<file path="src/rtl/thr_monitor.sv">
// Threshold monitor: registered sample-vs-threshold compare, run/alarm FSM, sample statistics (min/max under THR_MONITOR_MINMAX_EN).
// Latency: compare flags, run_cnt, alarm and statistics reflect a sample one cycle after it is presented.
// Backpressure: none, always ready; a sample presented together with clr is dropped.
module thr_monitor #(
    parameter int ALARM_LEN = 3
) (
    input  logic       clk,
    input  logic       rst,
    input  logic       clr,
    input  logic       thr_load,
    input  logic [3:0] thr_data,
    input  logic       in_valid,
    input  logic [3:0] in_data,
    output logic       out_valid,
    output logic       eq,
    output logic       lt,
    output logic       gt,
    output logic       alarm,
    output logic [2:0] run_cnt,
    output logic [3:0] min_val,
    output logic [3:0] max_val,
    output logic [7:0] sample_cnt
);

    localparam logic [2:0] ALEN = 3'(ALARM_LEN);

    typedef enum logic [1:0] {IDLE, TRACK, ALARM} state_t;

    state_t     state;
    state_t     state_nxt;
    logic [3:0] thr;
    logic       accept;
    logic       s_gt;
    logic       s_lt;
    logic [2:0] run_nxt;

    assign accept = in_valid & ~clr;
    // Compare uses the threshold held before any same-cycle thr_load.
    assign s_gt   = in_data > thr;
    assign s_lt   = in_data < thr;
    assign alarm  = (state == ALARM);

    always_comb begin
        run_nxt = run_cnt;
        if (accept) begin
            if (!s_gt) begin
                run_nxt = 3'd0;
            end else if (run_cnt != ALEN) begin
                run_nxt = run_cnt + 3'd1;
            end
        end
    end

    always_comb begin
        state_nxt = state;
        if (clr) begin
            state_nxt = IDLE;
        end else if (accept) begin
            case (state)
                IDLE, TRACK: state_nxt = (run_nxt == ALEN) ? ALARM : TRACK;
                // Equal samples keep the alarm up; only a below-threshold sample drops it.
                ALARM:       if (s_lt) state_nxt = TRACK;
                default:     state_nxt = IDLE;
            endcase
        end
    end

    always_ff @(posedge clk) begin
        if (rst) begin
            state <= IDLE;
        end else begin
            state <= state_nxt;
        end
    end

    always_ff @(posedge clk) begin
        if (rst) begin
            thr        <= 4'd0;
            out_valid  <= 1'b0;
            eq         <= 1'b0;
            lt         <= 1'b0;
            gt         <= 1'b0;
            run_cnt    <= 3'd0;
            sample_cnt <= 8'd0;
        end else begin
            if (thr_load) begin
                thr <= thr_data;
            end
            out_valid <= accept;
            if (accept) begin
                eq <= ~s_gt & ~s_lt;
                lt <= s_lt;
                gt <= s_gt;
            end
            run_cnt <= clr ? 3'd0 : run_nxt;
            if (clr) begin
                sample_cnt <= 8'd0;
            end else if (accept && sample_cnt != 8'hFF) begin
                sample_cnt <= sample_cnt + 8'd1;
            end
        end
    end

`ifdef THR_MONITOR_MINMAX_EN
    always_ff @(posedge clk) begin
        if (rst || clr) begin
            min_val <= 4'd0;
            max_val <= 4'd0;
        end else if (accept) begin
            // First sample after reset/clr seeds both extremes.
            if (state == IDLE || in_data < min_val) begin
                min_val <= in_data;
            end
            if (state == IDLE || in_data > max_val) begin
                max_val <= in_data;
            end
        end
    end
`else
    assign min_val = 4'd0;
    assign max_val = 4'd0;
`endif

endmodule

</file>
<file path="config.mk">
export PLATFORM = ihp-sg13g2
export DESIGN_NAME = thr_monitor
export DESIGN_NICKNAME = d
export VERILOG_FILES = /design/src/rtl/thr_monitor.sv
export SDC_FILE = /design/constraint.sdc
export NUM_CORES = 1
export LEC_CHECK = 0
export ABC_AREA = 1
export BUFFER_PORTS_ARGS = -buffer_cell sg13g2_buf_2
export CAP_MARGIN = 20
export CORE_AREA = 18 18 82 85
export DETAILED_ROUTE_END_ITERATION = 8
export DIE_AREA = 0 0 100 103
export PLACE_DENSITY = 0.79
export SLEW_MARGIN = 15
export SYNTH_ARGS = -nofsm -noshare
export SYNTH_HDL_FRONTEND = slang
export SYNTH_SLANG_ARGS = --single-unit
</file>
<file path="constraint.sdc">
create_clock -name clk -period 1.46 [get_ports clk]
set_input_delay 0.292 -clock clk [delete_from_list [all_inputs] [get_ports clk]]
set_output_delay 0.292 -clock clk [all_outputs]
set_load 0.02 [all_outputs]
</file>
==> metrics.txt, run 1 <==
GRT overflow 0; core area 0.00407 mm^2; top cells by area, synth dfrbpq_1 (50%), nand2_1 (7.4%), a21oi_1 (6.6%); HP Class input pin to register; synthesized area 0.00205 mm^2; Final GP Congestion 0.501; Metal3 WL 1560 um; die area 0.0103 mm^2; Post-Route WL 3880 um; wl on Metal2 2230 um; Syn. warnings 1; via count 994; initial drt markers 94; max-fanout violation count 0; wire length on Metal4 89 um; simple logic cell fraction of the synthesized area 25.6%; Pwr Density 438 mW/mm^2; CP max FO 7; Fin. Hold Viols 0; Overall Power 1.10 mW; crit end category register; number of global-route vias before repair 1,005; sequential share of the synthesized area 50.2%; number of port buffers 28; Slew @ Worst Pin 0.255 ns; first drt pass iteration count 4; PostCTS Resize Cnt 0; tightest hold margin 0.220 ns; row cnt 17; Antenna Violating Nets Remaining 0; setup violators final 0; P_leak 106 nW; wire length per cell 19.3 um; Initial Util 50.4%; Num CTS Buffers 5; Worst Path Required 1.55 ns; area grow syn2layout 22.1%; CTS root buffer buf_2; RSZ-0062 raised after global routing false; share of cells above drive strength 1 21.4%; Worst EP arrival 1.31 ns; Total GRT Usage 5.66%; most instantiated cells after synthesis dfrbpq_1 (21), nand2_1 (21), inv_1 (18); multiplexer area fraction after synthesis 0%; drt via density 4.95; H-tree depth 2; post-synthesis compound-gate area fraction 11.9%; Main synth FF type dfrbpq_1; clk sinks 21; Post-CTS Setup Inserts 0; crit start category register; first-pass GRT wire length 6190 um; Well Taps 0; largest net degree at the start of global routing 9; Layout Utilization 61.5%; layout net count 213; DRC viols 0; die width 100 um; Final min period 1.22 ns; estimated wirelength of the detail-placed design 3210 um; skew final 0.00647 ns; maximum VDD drop 0.00441 V; outcome completed; Post-CTS Hold Fix Bufs 0; final critical-path share of the clock period 83.7%; CTS tree done; leading area contributor after synthesis dfrbpq_1; kind of critical path register to register; Synth top area share 50.2%; largest family of logic cells by synthesized area simple AND/OR/NAND/NOR gates; die height 103 um; diode count 0; Synth Register Bits 21; max-cap viol count 0; Longest Clk Path Bufs 2; initial antenna violation count 0; Syn Inst Count 145; setup TNS 0 ns; Worst-Skew Late Latency 0.20 ns; final-report max-slew violation count 0; achievable frequency 818 MHz; I/O pin cnt 37; Avg Cell Area, Syn 14.1 um^2; worst rel slew slack 89.8%; xor/xnor share of the synthesized area 2.12%; CTS clk-pin slew, worst paths 0.07 ns; Synth cell types 23
## flip-flops by register name (all words and copies together), names as in the netlist
signal / cells
thr: 4
eq: 1
gt: 1
state: 2
run_cnt: 3
lt: 1
sample_cnt: 8
out_valid: 1
## worst max-delay path: stages, from the launching register on
cell and delay [ns]:
dfrbpq_1 0.24, xor2_1 0.14, nor2_2 0.06, nand2_1 0.05, nand3_1 0.22, nand3_1 0.11
nor2b_1 0.06, nor2_2 0.07, nand2_2 0.07, nand2_2 0.04, a21oi_2 0.05
## report_power, final
part | switching [mW] | internal (mW)
clock | 0.126 | 0.0746
sequential | 0.00818 | 0.791
combinational | 0.0641 | 0.0330
## path summary, 6_finish.rpt
check                             from        to  slack, ns  cells after the start
worst max-delay path            thr[3]  state[0]       0.24                     10
worst min-delay path               rst        eq       0.22                      2
worst min register to register      lt        lt       0.31                      2
worst max register to register  thr[3]  state[0]       0.24                     10
## layout by cell type (no fill, tap or decap)
cell,instances
o21ai_1,9
dfrbpq_1,21
a21oi_2,1
a21oi_1,15
nand3_1,6
inv_1,21
nand4_1,3
inv_2,1
buf_2,33
a22oi_1,1
and2_1,1
nor3_1,5
tielo,8
inv_4,1
nor2_2,4
nor4_1,1
nor2b_1,3
nor2_1,16
nand2_2,3
buf_1,3
nand2_1,21
tiehi,21
xor2_1,3
## through the flow
stage | cells | worst slack, ns | instance area [um^2]
after floorplan | 172 | 0.334 | 2250
after global placement | 193 | 0.217 | 2440
after detailed placement | 193 | 0.118 | 2440
after CTS | 201 | 0.255 | 2500
after global routing | 201 | 0.0881 | 2500
final | 201 | 0.238 | 2500
## per-layer routing
metal   up-vias  global-route usage, %  share of wire (%)
Metal1      552                      -                  -
Metal2      422                   15.0                 58
Metal3       20                   8.29                 40
Metal4        0                      0                2.3
Metal5        -                      0                  0
## cell type report
cell class | count | area [um^2]
fillers | 223 | 1570
flip-flops and latches | 21 | 1030
multi-input cells | 92 | 811
repair buffers | 31 | 276
tie cells | 29 | 210
inverters | 20 | 116
clock buffers | 5 | 45.4
clock inverters | 3 | 16.3
## cell families (layout without fill, tap and decap cells)
group                  after synthesis  in the layout
AND/OR/NAND/NOR                     63             63
XOR/XNOR                             3              3
AO/OA/AOI/OAI                       26             26
other                                2             29
buffers and inverters               30             59
flip-flops                          21             21
Note: power is estimated with default switching activity, not from simulation.
==> run 2: changes to the inputs <==
ABC_AREA = 0   (was 1)
CORE_AREA = 18 18 84 87   (was 18 18 82 85)
DIE_AREA = 0 0 102 105   (was 0 0 100 103)
PLACE_DENSITY = 0.77   (was 0.79)
clock period = 1.15 ns   (was 1.46 ns; I/O delays follow)
==> run 2 against run 1 <==
Clock power is 25% higher. Setup slack worse by 0.15 ns. Utilization shrank 2.8 points. Worst hold slack got worse by 0.027 ns. Sequential share of layout area fell by 1.9 points. Routed wire length grew 0.98%. Global-route usage down 0.31 points. Critical path type unchanged. Critical endpoint is now run_cnt[2]. Largest power group unchanged.
==> metrics.txt, run 2 <==
outcome completed; Multi-input gate area 983 um^2 (+21%); HP Class input pin to register; Worst path max stage delay 0.22 ns (-0.02 ns); CP max FO 6 (-1); Post-CTS Hold Fix Bufs 0 (unchanged); CTS root buffer buf_2; Layout fillers 267 (+20%); Largest Register sample_cnt; switching power of the nets 0.245 mW (+23%); max-cap viol count 0 (unchanged); Synth top area share 48.1% (-2.0 points); Internal 1.15 mW (+28%); tightest hold margin 0.193 ns (-0.0271 ns); Main synth FF type dfrbpq_1; placed cell count 193 (unchanged); top cells by area, synth dfrbpq_1 (48%), nor2_1 (4.8%), xnor2_1 (4.8%); Final GP Congestion 0.539 (+7.6%); CTS tree done; die area 0.0107 mm^2 (+4.0%); final critical-path share of the clock period 92.6% (+8.9 points); placed inst area 0.00257 mm^2 (+5.1%); CTS clk-pin slew, worst paths 0.07 ns (about the same); Crit. Startpoint thr[2]; area grow syn2layout 22.9%; sequential share of the synthesized area 48.1% (-2.0 points); Syn. warnings 1 (unchanged); leading area contributor after synthesis dfrbpq_1; clk sinks 21 (unchanged); max-fanout violation count 0 (unchanged); wire length on Metal4 48 um (-46%); drt via density 5.29 (+6.9%); Worst EP arrival 1.13 ns (-0.18 ns); share of cells above drive strength 1 18.4% (-3.0 points); worst rel slew slack 91.7% (+1.9 points); first-pass GRT wire length 6240 um (+0.69%); Overall Power 1.39 mW (+27%); Worst Reg-to-Reg Cells 5 (-5); Synth cell types 25 (+8.7%); R2R Path Start thr[2]; number of port buffers 28 (unchanged); maximum VDD drop 0.00322 V (-27%); I/O pin cnt 37 (unchanged); Hold Crit Depth 2 (unchanged); Fin. Hold Viols 0 (unchanged); P_leak 121 nW (+14%); CP max-delay cell dfrbpq_1; final-report max-slew violation count 0 (unchanged); row cnt 18 (+1); setup violators final 0 (unchanged); via count 1,063 (+6.9%); crit-path cells nand2b_1 > o21ai_1 > a21o_1 > nand4_1 > o21ai_1; share of total power in combinational logic 9.1% (+0.2 points); H-tree depth 2 (unchanged); max FFs per register 8 (unchanged); Slew @ Worst Pin 0.208 ns (-0.0470 ns); achievable frequency 939 MHz (+15%); Avg Cell Area, Syn 15.2 um^2 (+7.2%); Flop pwr share 72.9% (about the same); R2R Setup Slk 0.08 ns (-0.15 ns); switching share of power 17.6% (-0.51 points); wire length per cell 19.5 um (+0.98%); Worst Path Required 1.22 ns (-0.33 ns); largest net degree at the start of global routing 9 (unchanged); initial drt markers 32 (-66%); Well Taps 0 (unchanged); Longest Clk Path Bufs 2 (unchanged); Pwr Density 530 mW/mm^2 (+21%); RR Endpoint run_cnt[2]; Total GRT Usage 5.35% (-0.31 points); die width 102 um (+2.0%); most frequent cells in the layout buf_2 (33), dfrbpq_1 (21), tiehi (21), nor2_1 (14), nand2b_1 (11); kind of critical path register to register; estimated wirelength of the detail-placed design 3200 um (about the same); PostCTS Resize Cnt 0 (unchanged); Final min period 1.07 ns (-0.157 ns); first drt pass iteration count 4 (unchanged); die height 105 um (+1.9%); DRC viols 0 (unchanged); initial antenna violation count 0 (unchanged); layout net count 213 (unchanged); Metal3 WL 1740 um (+12%); Initial Util 47.8% (-2.6 points); crit end category register; commonest non-fill, non-tap cell in the layout buf_2; hold_sp rst; Post-Route WL 3920 um (+0.98%); Clk pwr share 18.0% (-0.3 points); Worst Hold Endpoint thr[3]; fin cells 201 (unchanged); skew final 0.00605 ns (-0.000423 ns); GRT overflow 0 (unchanged); Post-CTS Setup Inserts 0 (unchanged); Antenna Violating Nets Remaining 0 (unchanged); number of global-route vias before repair 1,039 (+3.4%); biggest regs sample_cnt x8, thr x4, run_cnt x3; crit start category register; Seq. cell area 0.00103 mm^2 (unchanged); wl on Metal2 2130 um (-4.7%); most instantiated cells after synthesis dfrbpq_1 (21), nor2_1 (14), nand2b_1 (11); RSZ-0062 raised after global routing false; most used cell, CP o21ai_1; final instance area 0.00263 mm^2 (+4.9%); Num CTS Buffers 5 (unchanged); diode count 0 (unchanged); setup TNS 0 ns (unchanged); core area 0.00447 mm^2 (+9.9%); top-count cell post-synth dfrbpq_1; Worst-Skew Late Latency 0.20 ns (about the same); Synth Register Bits 21 (unchanged); synthesized area 0.00214 mm^2 (+4.2%); Syn Inst Count 141 (-2.8%)
-- run 2: per-layer routing --
layer | vias to the layer above | part of all wire [%] | global-route usage (%)
Metal1 | 578 | - | -
Metal5 | - | 0 | 0
Metal3 | 14 | 44 | 7.78
Metal2 | 471 | 54 | 14.7
Metal4 | 0 | 1.2 | 0
-- run 2: logic make-up (layout without fill, tap and decap cells) --
logic type	count (synthesis)	after routing	share of synthesized area, %
AOI/OAI and AO/OA	23	23	10.6
xor gates and xnor gates	7	7	4.75
buffers and inverters	17	50	5.18
DFF	21	21	48.1
other	2	29	0.679
and+or+nand+nor	71	71	30.6
-- run 2: critical path, delay by kind of cell (launching register included) --
kind | cells | cell delay (ns)
flops | 1 | 0.22
compound gates | 3 | 0.46
simple gates | 2 | 0.25
-- run 2: area by class of cell --
cell class | count | share of cell area, %
repair buffers | 35 | 11.6
clock inverters | 3 | 0.622
flip-flops and latches | 21 | 39.2
inverters | 7 | 1.45
multi-input cells | 101 | 37.4
clock buffers | 5 | 1.73
tie cells | 29 | 8.01
-- run 2: stage by stage --
step                      utilization (%)  setup slack (ns)
after global placement               57.3            0.0977
after detailed placement             57.3            0.0745
after CTS                            58.7            0.0996
final                                58.7            0.0847
after floorplan                         -             0.172
after global routing                 58.7            0.0129
-- run 2: how the worst max path moves through the flow --
stage / to / slack [ns] / depth (start not counted)
2_1_floorplan: sample_cnt[2] / 0.17 / 5
3_3_place_gp: run_cnt[2] / 0.1 / 6
3_5_place_dp: run_cnt[1] / 0.07 / 6
4_1_cts: sample_cnt[4] / 0.1 / 5
5_1_grt: sample_cnt[4] / 0.01 / 5
6_report: run_cnt[2] / 0.08 / 5
-- run 2: power groups by stage --
stage	clock network, mW	registers, mW	logic, mW
after global routing	0.283	1.01	0.140
after global placement	0	1.03	0.120
final	0.251	1.01	0.127
after detailed placement	0	1.03	0.123
after floorplan	0	1.03	0.0822
after CTS	0.259	1.01	0.123
==> run 3: changes to the inputs <==
CORE_AREA = 20 20 87 155   (was 18 18 84 87)
DIE_AREA = 0 0 107 175   (was 0 0 102 105)
PLACE_DENSITY = 0.43   (was 0.77)
==> run 3 against run 2 <==
Clock-buffer cell count unchanged. Register-to-register slack better by 0.04 ns. Fmax up 3.6%.
==> metrics.txt, run 3 (synthesized netlist as in run 2, its figures left out) <==
outcome completed; P_leak 387 nW (+220%); Num CTS Buffers 5 (unchanged); crit end category register; layout net count 218 (+2.3%); Largest Register sample_cnt; initial antenna violation count 0 (unchanged); row cnt 35 (+17); area grow syn2layout 26.1%; max-cap viol count 0 (unchanged); setup violators final 0 (unchanged); die area 0.0187 mm^2 (+75%); hold_sp rst; via count 1,026 (-3.5%); Seq. cell area 0.00103 mm^2 (unchanged); Metal3 WL 1840 um (+5.2%); CP max FO 6 (unchanged); wl on Metal2 2520 um (+18%); maximum VDD drop 0.00199 V (-38%); setup TNS 0 ns (unchanged); commonest non-fill, non-tap cell in the layout buf_2; largest net degree at the start of global routing 9 (unchanged); Antenna Violating Nets Remaining 0 (unchanged); die height 175 um (+67%); initial drt markers 23 (-28%); drt via density 4.98 (-5.8%); Final min period 1.03 ns (-0.0375 ns); Slew @ Worst Pin 0.200 ns (-0.00883 ns); Multi-input gate area 985 um^2 (+0.18%); R2R Setup Slk 0.12 ns (+0.04 ns); Fin. Hold Viols 0 (unchanged); worst setup path end run_cnt[1]; Worst Path Required 1.20 ns (-0.02 ns); GRT overflow 0 (unchanged); DRC viols 0 (unchanged); final critical-path share of the clock period 89.4% (-3.3 points); Pwr Density 555 mW/mm^2 (+4.8%); estimated wirelength of the detail-placed design 3650 um (+14%); Total GRT Usage 3.55% (-1.8 points); max FFs per register 8 (unchanged); Layout fillers 615 (+130%); number of port buffers 28 (unchanged); final-report max-slew violation count 0 (unchanged); Initial Util 24.2% (-24 points); kind of critical path register to register; CTS clk-pin slew, worst paths 0.05 ns (-0.02 ns); CTS tree done; Worst EP arrival 1.08 ns (-0.05 ns); Overall Power 1.50 mW (+7.5%); biggest regs sample_cnt x8, thr x4, run_cnt x3; R2R Path Start thr[1]; die width 107 um (+4.9%); first-pass GRT wire length 6940 um (+11%); wire length on Metal4 16 um (-67%); Well Taps 0 (unchanged); H-tree depth 2 (unchanged); Worst-Skew Late Latency 0.19 ns (about the same); number of global-route vias before repair 1,069 (+2.9%); achievable frequency 973 MHz (+3.6%); CTS root buffer buf_4; Final GP Congestion 0.518 (-4.0%); wire length per cell 21.2 um (+8.8%); clk sinks 21 (unchanged); core area 0.00883 mm^2 (+97%); Crit. Startpoint thr[1]; Post-Route WL 4370 um (+11%); diode count 0 (unchanged); HP Class input pin to register; RR Endpoint run_cnt[1]; I/O pin cnt 37 (unchanged); share of cells above drive strength 1 19.4% (+1.0 points); DR top layer Metal4; Longest Clk Path Bufs 2 (unchanged); most frequent cells in the layout buf_2 (30), dfrbpq_1 (21), tiehi (21), nor2_1 (14), nand2b_1 (11); worst rel slew slack 92.0% (+0.35 points); Post-CTS Hold Fix Bufs 0 (unchanged); first drt pass iteration count 4 (unchanged); skew final 0.00356 ns (-0.00250 ns); Worst Reg-to-Reg Cells 5 (unchanged); crit start category register; RSZ-0062 raised after global routing false; max-fanout violation count 0 (unchanged)
==> run 3: changes by cell type in the layout (fill, tap and decap cells not counted) <==
cell,previous run,this run
buf_4,0,5
buf_1,7,10
buf_2,33,30
a21o_1,4,3
a21o_2,0,1
==> run 3: area by class of cell <==
class                           count  area share, %
Clock buffer                        5           2.69
Clock inverter                      3          0.606
Inverter                            7           1.41
Multi-Input combinational cell    101           36.5
Sequential cell                    21           38.2
Tie cell                           29           7.81
Timing Repair Buffer               40           12.8
==> run 3: how the worst min path moves through the flow <==
stage	endpoint	slack, ns	cells past startpoint
global route	thr[2]	0.20	3
CTS	lt	0.20	2
detailed placement	gt	0.30	2
global placement	gt	0.29	2
finish	lt	0.20	2
floorplan	thr[0]	0.30	2
==> run 3: per-stage QoR <==
stage	std cells	setup slack [ns]	utilization [%]	hold slack, ns	area [um^2]
6_report	206	0.122	30.5	0.205	2700
4_1_cts	204	0.0593	30.3	0.199	2680
5_1_grt	206	0.00199	30.5	0.199	2700
3_3_place_gp	196	0.0125	29.3	0.293	2590
3_5_place_dp	196	-0.00663	29.3	0.297	2590
2_1_floorplan	168	0.172	-	0.299	2330
==> run 3: routing by layer <==
| layer | up-vias | track usage (%) |
|---|---|---|
| Metal3 | 6 | 5.35 |
| Metal2 | 429 | 9.22 |
| Metal1 | 591 | - |
| Metal4 | 0 | 0 |
| Metal5 | - | 0 |
==> run 3: critical path, stage by stage (launching register included) <==
cell	delay (ns)
dfrbpq_1	0.21
nor2b_1	0.08
o21ai_1	0.15
a21o_2	0.20
nand4_1	0.14
o21ai_1	0.12
==> run 3: timing repair <==
item / CTS / global route
endpoints found under the setup margin: 0 / 5
setup buffers: 0 / 2
gates resized for setup: 0 / 1
==> run 3: report_power, final <==
group          switching (mW)  internal (mW)  total [mW]
logic                  0.0796         0.0537       0.133
registers              0.0106           1.01        1.02
clock network           0.177          0.168       0.345
